[src/rtl/piso_shift_tx_if.sv]
// Load/serial bundle for the PISO transmitter.
// Master drives the word and baud tick; slave is the transmitter.
interface piso_shift_tx_if #(
  parameter int N = 16
);
  logic [N-1:0] D;
  logic         LOAD_VALID;
  logic         LOAD_READY;
  logic         CE;
  logic         SOUT;
  logic         SOUT_VALID;
  logic         BUSY;
  logic         DONE;

  modport master (
    output D, LOAD_VALID, CE,
    input  LOAD_READY, SOUT, SOUT_VALID, BUSY, DONE
  );

  modport slave (
    input  D, LOAD_VALID, CE,
    output LOAD_READY, SOUT, SOUT_VALID, BUSY, DONE
  );
endinterface

[src/rtl/piso_shift_tx.sv]
// Parallel-in/serial-out transmitter, one bit per CE edge, DONE pulse.
// Optional even parity bit after the data when PISO_PARITY_EN is defined.
module piso_shift_tx #(
  parameter int N         = 16,
  parameter bit MSB_FIRST = 1'b1
) (
  input  logic            C,
  input  logic            CLR,
  piso_shift_tx_if.slave  bus
);

  localparam int CW = $clog2(N);
  localparam logic [CW-1:0] LAST = CW'(N - 1);

  typedef enum logic [1:0] {
    S_IDLE,
    S_SHIFT,
    S_PAR,
    S_DONE
  } state_t;

  state_t        state_q, state_d;
  logic [N-1:0]  sreg_q, sreg_d;
  logic [CW-1:0] cnt_q, cnt_d;
  logic          sout_q, sout_d;
  logic          sval_q, sval_d;
  logic          done_q, done_d;
  logic          ready_q, ready_d;
  logic          head_d;
`ifdef PISO_PARITY_EN
  logic          par_q, par_d;
`endif

  // Next state, shift register and bit counter
  always_comb begin
    state_d = state_q;
    sreg_d  = sreg_q;
    cnt_d   = cnt_q;
`ifdef PISO_PARITY_EN
    par_d   = par_q;
`endif
    case (state_q)
      S_IDLE: begin
        if (bus.LOAD_VALID) begin
          sreg_d  = bus.D;
          cnt_d   = '0;
          state_d = S_SHIFT;
`ifdef PISO_PARITY_EN
          par_d   = ^bus.D;
`endif
        end
      end
      S_SHIFT: begin
        if (bus.CE) begin
          if (cnt_q == LAST) begin
`ifdef PISO_PARITY_EN
            state_d = S_PAR;
`else
            state_d = S_DONE;
`endif
          end else begin
            sreg_d = MSB_FIRST ?
                     {sreg_q[N-2:0], 1'b0} :
                     {1'b0, sreg_q[N-1:1]};
            cnt_d  = cnt_q + CW'(1);
          end
        end
      end
`ifdef PISO_PARITY_EN
      S_PAR: begin
        if (bus.CE) state_d = S_DONE;
      end
`endif
      S_DONE:  state_d = S_IDLE;
      default: state_d = S_IDLE;
    endcase
  end

  // Registered outputs follow the next state
  always_comb begin
    head_d  = MSB_FIRST ? sreg_d[N-1] : sreg_d[0];
    sout_d  = 1'b0;
    sval_d  = 1'b0;
    done_d  = (state_d == S_DONE);
    ready_d = (state_d == S_IDLE);
    case (state_d)
      S_SHIFT: begin
        sout_d = head_d;
        sval_d = 1'b1;
      end
`ifdef PISO_PARITY_EN
      S_PAR: begin
        sout_d = par_d;
        sval_d = 1'b1;
      end
`endif
      default: begin
        sout_d = 1'b0;
        sval_d = 1'b0;
      end
    endcase
  end

  // State and output registers, async clear
  always_ff @(posedge C or posedge CLR) begin
    if (CLR) begin
      state_q <= S_IDLE;
      sreg_q  <= '0;
      cnt_q   <= '0;
      sout_q  <= 1'b0;
      sval_q  <= 1'b0;
      done_q  <= 1'b0;
      ready_q <= 1'b1;
`ifdef PISO_PARITY_EN
      par_q   <= 1'b0;
`endif
    end else begin
      state_q <= state_d;
      sreg_q  <= sreg_d;
      cnt_q   <= cnt_d;
      sout_q  <= sout_d;
      sval_q  <= sval_d;
      done_q  <= done_d;
      ready_q <= ready_d;
`ifdef PISO_PARITY_EN
      par_q   <= par_d;
`endif
    end
  end

  assign bus.SOUT       = sout_q;
  assign bus.SOUT_VALID = sval_q;
  assign bus.DONE       = done_q;
  assign bus.LOAD_READY = ready_q;
  assign bus.BUSY       = ~ready_q;

endmodule
[src/flat_wrapper.sv]
// flat-port wrapper written by rule: the top's interface ports become plain ports
module piso_shift_tx_flat 
#(
  parameter int N         = 16,
  parameter bit MSB_FIRST = 1'b1
)
  (C, CLR, bus_D, bus_LOAD_VALID, bus_CE, bus_LOAD_READY, bus_SOUT, bus_SOUT_VALID, bus_BUSY, bus_DONE);
  piso_shift_tx_if #(.N(N)) bus_i ();
  input  logic C;
  input  logic CLR;
  input wire logic [$bits(bus_i.D)-1:0] bus_D;
  input wire logic [$bits(bus_i.LOAD_VALID)-1:0] bus_LOAD_VALID;
  input wire logic [$bits(bus_i.CE)-1:0] bus_CE;
  output wire logic [$bits(bus_i.LOAD_READY)-1:0] bus_LOAD_READY;
  output wire logic [$bits(bus_i.SOUT)-1:0] bus_SOUT;
  output wire logic [$bits(bus_i.SOUT_VALID)-1:0] bus_SOUT_VALID;
  output wire logic [$bits(bus_i.BUSY)-1:0] bus_BUSY;
  output wire logic [$bits(bus_i.DONE)-1:0] bus_DONE;
  assign bus_i.D = bus_D;
  assign bus_i.LOAD_VALID = bus_LOAD_VALID;
  assign bus_i.CE = bus_CE;
  assign bus_LOAD_READY = bus_i.LOAD_READY;
  assign bus_SOUT = bus_i.SOUT;
  assign bus_SOUT_VALID = bus_i.SOUT_VALID;
  assign bus_BUSY = bus_i.BUSY;
  assign bus_DONE = bus_i.DONE;
  piso_shift_tx #(.N(N), .MSB_FIRST(MSB_FIRST)) u_core (.C(C), .CLR(CLR), .bus(bus_i));
endmodule
[config.mk]
export PLATFORM = ihp-sg13g2
export DESIGN_NAME = piso_shift_tx_flat
export DESIGN_NICKNAME = d
export VERILOG_FILES = /design/src/rtl/piso_shift_tx_if.sv /design/src/rtl/piso_shift_tx.sv /design/src/flat_wrapper.sv
export SDC_FILE = /design/constraint.sdc
export NUM_CORES = 1
export LEC_CHECK = 0
export BUFFER_PORTS_ARGS = -buffer_cell sg13g2_buf_2
export CAP_MARGIN = 0
export CORE_MARGIN = 25
export CORE_UTILIZATION = 45
export DETAILED_ROUTE_END_ITERATION = 10
export PLACE_DENSITY = 0.79
export SLEW_MARGIN = 20
export SYNTH_ARGS = -nofsm -noshare
export SYNTH_HDL_FRONTEND = slang
export SYNTH_SLANG_ARGS = --single-unit
[constraint.sdc]
create_clock -name C -period 1.85 [get_ports C]
set_input_delay 0.2775 -clock C [delete_from_list [all_inputs] [get_ports C]]
set_output_delay 0.2775 -clock C [all_outputs]
set_load 0.01 [all_outputs]
==> results.tsv, run 1 <==
stage	metric	value	unit
pwr	power.density	684	nW/um^2
sta	worst_clock_skew	0.00646	ns
clock_network	htree_levels	2	
floorplanning	ios	25	
critical_path	arrival	1.34	ns
logic_synthesis	synth.largest_area_cell	dfrbpq_1	
sta	max_freq	795	MHz
placement	portBuffers	24	
routing	metal3_length	1.53	mm
pwr	peakVddDrop	3.92	mV
sta	maxSlewHeadroom	85.3	%
logic_synthesis	yosysTopAreaCellShare	60.9	%
sta	rsz0062_at_grt	no	
logic_synthesis	postSynthAreaPerCell	18.3	sq um
pwr	leakage	0.133	uW
routing	route.metal4.wl	55	microns
routing	vias	854	
clock_network	clk_latency	0.21	ns
placement	placed_area	2180	sq um
layout	num-nets-final	164	
clock_network	cts_inserted_buffers	5	
critical_path	startpoint	u_core.bus.DONE	
run_status	status	complete, no violations	
pwr	seqPwrFrac	69.1	%
sta	tightestPinTransition	0.368	ns
routing	wl_metal2	1.85	mm
pwr	combPwrFrac	19.8	%
critical_path	r2r-start	u_core.bus.DONE	
sta	finalHoldViolations	0	
logic_synthesis	synth_common_cells	25 x dfrbpq_1, 23 x inv_1, 18 x o21ai_1	
sta	final-setup-viol-count	0	
critical_path	crit_type	flop to flop	
layout	finish.instance_area	2240	sq um
sta	final.setup.tns	0	ns
floorplanning	floorplan.rows	17	
grt	track_usage	3.64	%
pwr	p_int	1180	uW
logic_synthesis	yosysWarnings	1	
routing	routedWlPerCell	23.7	microns
critical_path	reg2reg_slack	0.59	ns
grt	grt_pass1_wl	5.41	mm
routing	drc	0	
run	drv_cap	0	
sta	slew_violations	0	
clock_network	ctsResizeCount	0	
floorplanning	die_h	117	microns
routing	drtPass1Iterations	4	
floorplanning	die_w	117	microns
routing	detail-route-antenna-nets	0	
critical_path	critPathMaxFanout	8	
grt	grt_pass1_vias	888	
floorplanning	die_area	13700	sq um
min_path	holdCritPathClass	input port to flop	
routing	routed_via_density	5.89	
floorplanning	nWellTaps	0	
clock_network	cts_hold_buf	0	
clock_network	post_cts.repair.setup_buffers	0	
critical_path	cp_data_required_time	1.93	ns
sta	min_period	1.26	ns
sta	timing.final.crit_share	68.0	%
grt	antenna_found_initial	0	
logic_synthesis	yosysUniqueCellTypes	21	
routing	first_iter_violations	48	
min_path	whs_path_depth	3	
logic_synthesis	synth_area_leaders	dfrbpq_1 61%, a22oi_1 8.6%, o21ai_1 8.1%	
critical_path	reg2reg_depth	6	
pwr	p_sw_share	23.2	%
layout	diodes	0	
logic_synthesis	yosysMostFrequentCell	dfrbpq_1	
critical_path	reg2reg_to	u_core.sreg_q[4]	
logic_synthesis	seq_area_frac_synth	60.9	%
logic_synthesis	synth_cells	110	
layout	area_growth	11.4	%
logic_synthesis	synth_ff_type	dfrbpq_1	
clock_network	clockBufferDepth	2	
sta	drv_fanout	0	
logic_synthesis	synth_seq_cells	25	
critical_path	start_kind	flop	
floorplanning	initial_core_util	47.3	%
clock_network	cts_root_buf	buf_2	
grt	grt_max_degree	9	
floorplanning	core	4260	sq um
clock_network	cts_tree	done	
pwr	clkPwrFrac	11.1	%
critical_path	endpoint	u_core.sreg_q[4]	
placement	dp_hpwl	2.73	mm
clock_network	clkTransAtPathRegs	0.07	ns
critical_path	end_kind	flop	
grt	grt.overflow.total	0	
layout	drive_gt1_share	21.4	%
placement	place.gp.congestion	0.493	
logic_synthesis	syn_nets	130	
routing	wirelength	3.43	mm
clock_network	cts_num_sinks	25	
logic_synthesis	syn_area	2010	sq um
pwr	p_switching	356	uW
[registers in the layout, summed over array words and instances (netlist names)]
| name | count |
|---|---|
| u_core.state_q | 1 |
| u_core.sreg_q | 16 |
| u_core.bus.LOAD_READY | 1 |
| u_core.bus.SOUT_VALID | 1 |
| u_core.bus.SOUT | 1 |
| u_core.cnt_q | 4 |
| u_core.bus.DONE | 1 |
[metal layers]
layer | vias to the layer above | GRT usage, % | part of all wire, %
Metal1 | 458 | - | -
Metal2 | 379 | 9.48 | 54
Metal3 | 17 | 5.54 | 45
Metal4 | 0 | 0 | 1.6
Metal5 | - | 0 | 0
[cell usage in the layout (no fill, tap or decap), drive strengths merged, types with 2 or more instances in the layout]
cell	count
inv	26
nor3	3
o21ai	18
a22oi	16
nor2	3
buf	38
nand2	5
dfrbpq	25
nor2b	2
or2	2
[critical path, stage by stage, from the launching register on]
cell and delay (ns):
dfrbpq_1 0.23, nand3b_1 0.22, nor2b_2 0.15, buf_1 0.18, buf_1 0.20, a22oi_1 0.10
o21ai_1 0.05
[logic make-up (layout without fill, tap and decap cells)]
family	Yosys count	count (layout)	synth area share [%]
AO/OA/AOI/OAI	37	37	18.6
buffers and inverters	29	64	12.1
flip-flops	25	25	60.9
AND/OR/NAND/NOR	19	19	8.48
[through the flow]
step	util, %	hold WS [ns]	std cells	setup WS (ns)	power (uW)
2_1_floorplan	-	0.277	110	0.864	1320
3_3_place_gp	51.2	0.288	137	0.592	1350
3_5_place_dp	51.2	0.294	137	0.526	1380
4_1_cts	52.6	0.224	145	0.596	1540
5_1_grt	52.6	0.218	145	0.443	1610
6_report	52.6	0.228	145	0.591	1530
[power groups by stage]
stage	clock network (uW)	registers (uW)	logic (uW)
2_1_floorplan	0	1060	265
3_3_place_gp	0	1070	285
3_5_place_dp	0	1070	303
4_1_cts	175	1060	306
5_1_grt	197	1070	346
6_report	170	1060	304
[layout make-up]
cell class | instances | area, sq um
fillers | 256 | 2020
flip-flops and latches | 25 | 1220
multi-input cells | 56 | 544
repair buffers | 33 | 285
inverters | 23 | 125
clock buffers | 5 | 45.4
clock inverters | 3 | 16.3
[worst min-delay path by stage]
stage	from	to	slack [ns]
6_report	bus_D[0]	u_core.sreg_q[0]	0.23
2_1_floorplan	u_core.sreg_q[0]	u_core.sreg_q[0]	0.28
3_5_place_dp	u_core.sreg_q[3]	u_core.sreg_q[3]	0.29
5_1_grt	bus_D[0]	u_core.sreg_q[0]	0.22
3_3_place_gp	u_core.sreg_q[5]	u_core.sreg_q[5]	0.29
4_1_cts	bus_D[0]	u_core.sreg_q[0]	0.22
No activity file was read; power rests on OpenSTA's default activity.
==> run 2, diff against run 1 <==
--- a/config.mk
+++ b/config.mk
@@ -5,6 +5,7 @@
 export SDC_FILE = /design/constraint.sdc
 export NUM_CORES = 1
 export LEC_CHECK = 0
+export ABC_AREA = 1
 export BUFFER_PORTS_ARGS = -buffer_cell sg13g2_buf_2
 export CAP_MARGIN = 0
 export CORE_MARGIN = 25
==> constraint.sdc (replaced) <==
create_clock -name C -period 1.2 [get_ports C]
set_input_delay 0.18 -clock C [delete_from_list [all_inputs] [get_ports C]]
set_output_delay 0.18 -clock C [all_outputs]
set_load 0.01 [all_outputs]
==> run 2 against run 1 <==
Combinational power grew 53%. Synthesized area increased by 2.2%. Sequential share of layout area fell by 3.2 points. Worst setup slack worse by 0.45 ns. Count of clock-buffer cells in the layout unchanged. Register-to-register slack worse by 0.45 ns. Design area increased by 6.2%. Highest routed layer unchanged.
==> results.tsv, run 2 <==
stage	metric	value	unit	change
routing	drtPass1Iterations	4		unchanged
routing	routed_via_density	5.33		-9.6%
placement	place.gp.congestion	0.508		+3.1%
layout	area_growth	15.7	%	
routing	wirelength	3.51	mm	+2.3%
routing	vias	900		+5.4%
clock_network	cts_hold_buf	0		unchanged
critical_path	cp_slowest_cell	dfrbpq_1		
routing	routedWlPerCell	20.8	microns	-12%
sta	max_freq	947	MHz	+19%
sta	finalHoldViolations	0		unchanged
min_path	holdCritPathClass	input port to flop		
layout	final_common_cell	nand2_1		
sta	worst_clock_skew	0.0106	ns	+0.00412 ns
sta	hold_ws	0.142	ns	-0.0862 ns
placement	dp_hpwl	2.81	mm	+3.1%
sta	min_period	1.06	ns	-0.202 ns
clock_network	post_cts.repair.setup_buffers	0		unchanged
floorplanning	core	4290	sq um	+0.72%
floorplanning	floorplan.rows	17		unchanged
logic_synthesis	synth_seq_cells	25		unchanged
clock_network	clockBufferDepth	2		unchanged
routing	first_iter_violations	45		-6.3%
sta	setup_slack	0.144	ns	-0.448 ns
placement	portBuffers	24		unchanged
clock_network	cts_tree	done		
logic_synthesis	synth_common_cells	53 x nand2_1, 25 x dfrbpq_1, 16 x nand3_1		
logic_synthesis	syn_nets	150		+15%
floorplanning	die_h	118	microns	+0.62%
placement	dp.cells	161		+18%
logic_synthesis	synth_cells	130		+18%
logic_synthesis	yosysTopAreaCellShare	59.6	%	-1.3 points
clock_network	cts_inserted_buffers	5		unchanged
grt	grt_pass1_wl	5.82	mm	+7.4%
logic_synthesis	yosysWarnings	1		unchanged
floorplanning	initial_core_util	47.9	%	+0.68 points
layout	regMostFlops	u_core.sreg_q		
critical_path	start_kind	flop		
critical_path	arrival	1.14	ns	-0.20 ns
run_status	status	complete, no violations		
critical_path	cp_top_family	simple AND/OR/NAND/NOR gates		
floorplanning	ios	25		unchanged
critical_path	cpMostUsedCell	nand2_1		
critical_path	cp_data_required_time	1.29	ns	-0.64 ns
layout	layout_common_cells	53 x nand2_1, 30 x buf_2, 25 x dfrbpq_1, 16 x nand3_1, 14 x inv_1		
grt	track_usage	3.85	%	+0.21 points
layout	num-nets-final	188		+15%
logic_synthesis	yosysMostFrequentCell	nand2_1		
layout	multi_input_area	733	sq um	+35%
sta	slew_violations	0		unchanged
sta	tightestPinTransition	0.247	ns	-0.121 ns
critical_path	worstPathCellList	nand2_1 -> nor3_2 -> nor2_2 -> buf_1 -> buf_2 -> nand2_1 -> nand3_1		
clock_network	cts_root_buf	buf_2		
layout	regArea	1220	sq um	unchanged
layout	largest_register_ffs	16		unchanged
layout	drive_gt1_share	20.7	%	-0.67 points
pwr	power.density	975	nW/um^2	+43%
pwr	peakVddDrop	8.88	mV	+130%
grt	grt_pass1_vias	991		+12%
critical_path	cpPeakStageDelay	0.23	ns	about the same
floorplanning	nWellTaps	0		unchanged
routing	drc	0		unchanged
layout	reg_top3	u_core.sreg_q: 16 flops, u_core.cnt_q: 4 flops		
layout	fin_cells	169		+17%
logic_synthesis	synth.largest_area_cell	dfrbpq_1		
grt	antenna_found_initial	0		unchanged
clock_network	cts_num_sinks	25		unchanged
layout	diodes	0		unchanged
grt	grt.overflow.total	0		unchanged
sta	final-setup-viol-count	0		unchanged
pwr	leakage	0.125	uW	-6.1%
logic_synthesis	synth_area_leaders	dfrbpq_1 60%, nand2_1 19%, nand3_1 7.1%		
sta	maxSlewHeadroom	90.2	%	+4.8 points
logic_synthesis	synth_ff_type	dfrbpq_1		
clock_network	clk_latency	0.21	ns	about the same
layout	fillers	263		+2.7%
routing	detail-route-antenna-nets	0		unchanged
logic_synthesis	seq_area_frac_synth	59.6	%	-1.3 points
clock_network	htree_levels	2		unchanged
placement	place_ws	0.131	ns	-0.395 ns
clock_network	clkTransAtPathRegs	0.07	ns	about the same
run	drv_cap	0		unchanged
floorplanning	die_w	118	microns	+0.62%
grt	grt_max_degree	9		unchanged
sta	rsz0062_at_grt	no		
logic_synthesis	yosysUniqueCellTypes	16		-24%
critical_path	crit_type	flop to flop		
logic_synthesis	syn_area	2060	sq um	+2.2%
sta	final.setup.tns	0	ns	unchanged
critical_path	critPathMaxFanout	8		unchanged
critical_path	critPathBufInv	2		unchanged
critical_path	end_kind	flop		
sta	timing.final.crit_share	88.0	%	+20 points
logic_synthesis	postSynthAreaPerCell	15.8	sq um	-14%
floorplanning	die_area	13800	sq um	+1.2%
sta	drv_fanout	0		unchanged
## run 2: cell count changes after synthesis, moves of 4 or more
cell / change
a21oi_1: +4
a22oi_1: -16
inv_1: -12
nand2_1: +48
nand3_1: +16
o21ai_1: -14
## run 2: stage by stage
step / utilization [%] / power [uW] / instance area [sq um]
floorplan: - / 1930 / 2060
global placement: 54.0 / 2060 / 2320
detailed placement: 54.0 / 2090 / 2320
CTS: 55.4 / 2330 / 2380
global route: 55.5 / 2460 / 2380
finish: 55.5 / 2320 / 2380
## run 2: cells by family (layout without fill, tap and decap cells)
group | count (synthesis) | count (layout) | synth area share, %
flops | 25 | 25 | 59.6
simple gates | 81 | 81 | 31.7
compound gates | 9 | 9 | 3.97
buf+inv | 15 | 54 | 4.77
## run 2: cell type report
type,count,share of cell area (%)
flip-flops and latches,25,51.5
multi-input cells,90,30.8
repair buffers,34,12.3
inverters,12,2.82
clock buffers,5,1.91
clock inverters,3,0.686
## run 2: timing repair
item / 4_1_cts / 5_1_grt
resized for setup: 0 / 1
setup endpoints to repair: 0 / 2
endpoints found under the hold margin: 0 / 0
## run 2: final timing paths
| path | start | end | slack (ns) | cells after the start |
|---|---|---|---|---|
| setup / recovery | u_core.cnt_q[0] | u_core.sreg_q[2] | 0.14 | 7 |
| hold / removal | bus_D[0] | u_core.sreg_q[0] | 0.14 | 3 |
| setup reg to reg | u_core.cnt_q[0] | u_core.sreg_q[2] | 0.14 | 7 |
| hold reg to reg | u_core.sreg_q[0] | u_core.sreg_q[0] | 0.32 | 2 |
| max in group asynchronous | CLR | u_core.sreg_q[0] | 0.65 | 3 |
| min in group asynchronous | CLR | u_core.sreg_q[2] | 0.26 | 2 |
## run 2: power breakdown
part	total (uW)	internal, uW	switching [uW]
clock	258	91.1	167
combinational	466	198	267
sequential	1590	1500	96.8
## run 2: metal layers
layer / share of wire (%) / track usage, % / wire length [microns] / vias to the layer above
Metal1: - / - / - / 506
Metal3: 48 / 6.32 / 1680 / 12
Metal2: 51 / 9.43 / 1810 / 382
Metal4: 0.83 / 0 / 29 / 0
Metal5: 0 / 0 / 0 / -
## run 2: worst min-delay path, stage by stage
cell,delay [ns]
buf_2,0.06
nand2_1,0.04
o21ai_1,0.04
==> run 3, diff against run 2 <==
--- a/config.mk
+++ b/config.mk
@@ -9,9 +9,10 @@
 export BUFFER_PORTS_ARGS = -buffer_cell sg13g2_buf_2
 export CAP_MARGIN = 0
 export CORE_MARGIN = 25
-export CORE_UTILIZATION = 45
+export CORE_UTILIZATION = 50
 export DETAILED_ROUTE_END_ITERATION = 10
-export PLACE_DENSITY = 0.79
+export GPL_ROUTABILITY_DRIVEN = 0
+export PLACE_DENSITY = 0.86
 export SLEW_MARGIN = 20
 export SYNTH_ARGS = -nofsm -noshare
 export SYNTH_HDL_FRONTEND = slang
==> run 3 against run 2 <==
Die area shrank 5.8%. Count of clock-buffer cells in the layout unchanged. Combinational power grew 3%. Worst setup slack improved by 0.011 ns. First-iteration DRC count grew 27%. Clock power about the same. Sequential cell count did not move. Hold slack improved by 0.015 ns. Maximum frequency is 1.1% higher. Non-clock buffer count rose by 1.
==> results.tsv, run 3 (synthesis gave the netlist of run 2 again) <==
stage	metric	value	unit	change
min_path	min_from	bus_D[0]		
layout	reg_top3	u_core.sreg_q: 16 flops, u_core.cnt_q: 4 flops		
pwr	p_int	1790	uW	+0.14%
sta	min_period	1.04	ns	-0.0114 ns
floorplanning	ios	25		unchanged
placement	dp.cells	162		+0.62%
sta	final.setup.tns	0	ns	unchanged
layout	fillers	215		-18%
critical_path	critPathMaxFanout	8		unchanged
routing	routed_via_density	5.42		+1.7%
run	drv_cap	0		unchanged
layout	regMostFlops	u_core.sreg_q		
floorplanning	core	3830	sq um	-11%
run_status	status	complete, no violations		
grt	grt_pass1_vias	973		-1.8%
clock_network	cts_num_sinks	25		unchanged
critical_path	arrival	1.13	ns	about the same
floorplanning	initial_core_util	53.6	%	+5.7 points
sta	finalHoldViolations	0		unchanged
routing	routedWlPerCell	21.4	microns	+2.8%
grt	antenna_found_initial	0		unchanged
clock_network	clockBufferDepth	2		unchanged
pwr	combPwrFrac	20.6	%	+0.5 points
clock_network	clkTransAtPathRegs	0.07	ns	about the same
pwr	p_sw_share	23.3	%	+0.36 points
grt	grt_max_degree	9		unchanged
sta	rsz0062_at_grt	no		
sta	timing.final.crit_share	87.1	%	-0.95 points
sta	slew_violations	0		unchanged
layout	regArea	1220	sq um	unchanged
critical_path	reg2reg_slack	0.16	ns	about the same
critical_path	crit_type	flop to flop		
floorplanning	floorplan.rows	16		-1
routing	wirelength	3.63	mm	+3.4%
pwr	power.density	977	nW/um^2	+0.23%
layout	diodes	0		unchanged
grt	grt_pass1_wl	5.83	mm	+0.26%
layout	largest_register_ffs	16		unchanged
sta	drv_fanout	0		unchanged
grt	grt.overflow.total	0		unchanged
routing	detail-route-antenna-nets	0		unchanged
routing	drc	0		unchanged
layout	layout_common_cells	53 x nand2_1, 31 x buf_2, 25 x dfrbpq_1, 16 x nand3_1, 14 x inv_1		
placement	dp_hpwl	2.87	mm	+2.0%
clock_network	cts_inserted_buffers	5		unchanged
clock_network	cts_root_buf	buf_2		
pwr	clkPwrFrac	11.2	%	about the same
floorplanning	die_h	114	microns	-3.0%
critical_path	cpPeakStageDelay	0.22	ns	about the same
layout	fin_cells	170		+0.59%
critical_path	cp_top_family	simple AND/OR/NAND/NOR gates		
sta	setup_slack	0.155	ns	+0.0114 ns
pwr	seqPwrFrac	68.2	%	-0.6 points
critical_path	r2r-start	u_core.cnt_q[0]		
placement	place_ws	0.133	ns	+0.00199 ns
min_path	holdCritPathClass	input port to flop		
critical_path	critPathBufInv	1		-1
critical_path	worstPathCellList	nand2_1 -> nor3_2 -> nor2_2 -> nor2_2 -> buf_2 -> nand2_1 -> nand3_1		
critical_path	cp_slowest_cell	dfrbpq_1		
critical_path	cp_data_required_time	1.29	ns	about the same
clock_network	clk_latency	0.20	ns	about the same
floorplanning	nWellTaps	0		unchanged
sta	tightestPinTransition	0.226	ns	-0.0208 ns
routing	first_iter_violations	57		+27%
pwr	leakage	0.0996	uW	-20%
critical_path	end_kind	flop		
pwr	p_switching	542	uW	+2.2%
critical_path	reg2reg_depth	7		unchanged
sta	hold_ws	0.157	ns	+0.0149 ns
layout	multi_input_area	733	sq um	unchanged
clock_network	htree_levels	2		unchanged
layout	area_growth	16.2	%	
pwr	fin_total_pwr	2330	uW	+0.61%
routing	drtPass1Iterations	4		unchanged
layout	num-nets-final	189		+0.53%
sta	maxSlewHeadroom	91.0	%	+0.83 points
sta	worst_clock_skew	0.00864	ns	-0.00193 ns
floorplanning	die_area	13000	sq um	-5.8%
critical_path	reg2reg_to	u_core.sreg_q[4]		
placement	portBuffers	24		unchanged
layout	final_common_cell	nand2_1		
pwr	peakVddDrop	14.4	mV	+62%
clock_network	cts_hold_buf	0		unchanged
min_path	whs_path_depth	3		unchanged
routing	vias	921		+2.3%
clock_network	cts_tree	done		
grt	track_usage	4.18	%	+0.33 points
critical_path	start_kind	flop		
sta	final-setup-viol-count	0		unchanged
layout	drive_gt1_share	21.2	%	+0.47 points
min_path	hold-path-endpoint	u_core.sreg_q[0]		
floorplanning	die_w	114	microns	-3.0%
sta	max_freq	957	MHz	+1.1%
run 3: worst max path at each step:
stage / from / slack [ns] / end / cells after the start
finish: u_core.cnt_q[0] / 0.16 / u_core.sreg_q[4] / 7
floorplan: u_core.bus.DONE / 0.22 / u_core.sreg_q[13] / 7
global route: u_core.cnt_q[0] / 0.03 / u_core.cnt_q[1] / 7
detailed placement: u_core.cnt_q[0] / 0.13 / u_core.sreg_q[4] / 7
CTS: u_core.cnt_q[0] / 0.11 / u_core.sreg_q[4] / 7
global placement: u_core.cnt_q[0] / 0.18 / u_core.cnt_q[2] / 7
run 3: power by group through the flow:
stage | clock [uW] | combinational [uW] | sequential [uW]
finish | 261 | 481 | 1590
global route | 294 | 551 | 1610
CTS | 267 | 479 | 1590
detailed placement | 0 | 475 | 1610
global placement | 0 | 452 | 1610
floorplan | 0 | 337 | 1590
run 3: worst register-to-register path, stage by stage, from the launching register on:
cell,delay [ns]
dfrbpq_1,0.22
nand2_1,0.12
nor3_2,0.12
nor2_2,0.12
nor2_2,0.10
buf_2,0.14
nand2_1,0.07
nand3_1,0.05
run 3: repair_timing:
action                                  in CTS  in global routing
resized for setup                            0                  2
setup buffers                                0                  0
endpoints found under the setup margin       0                  6
run 3: cell type report:
type,instances,share of cell area [%]
clock buffers,5,1.90
multi-input cells,90,30.7
flip-flops and latches,25,51.3
repair buffers,35,12.6
inverters,12,2.81
clock inverters,3,0.684
run 3: layer usage:
metal / up-vias / track usage [%] / routed length, microns
Metal4: 0 / 0 / 36
Metal2: 410 / 10.7 / 1990
Metal1: 505 / - / -
Metal3: 6 / 6.48 / 1600
Metal5: - / 0 / 0
run 3: stage by stage:
step                area (sq um)  utilization (%)
floorplan                   2060                -
global placement            2320             60.6
detailed placement          2320             60.6
CTS                         2380             62.2
global route                2390             62.3
finish                      2390             62.3
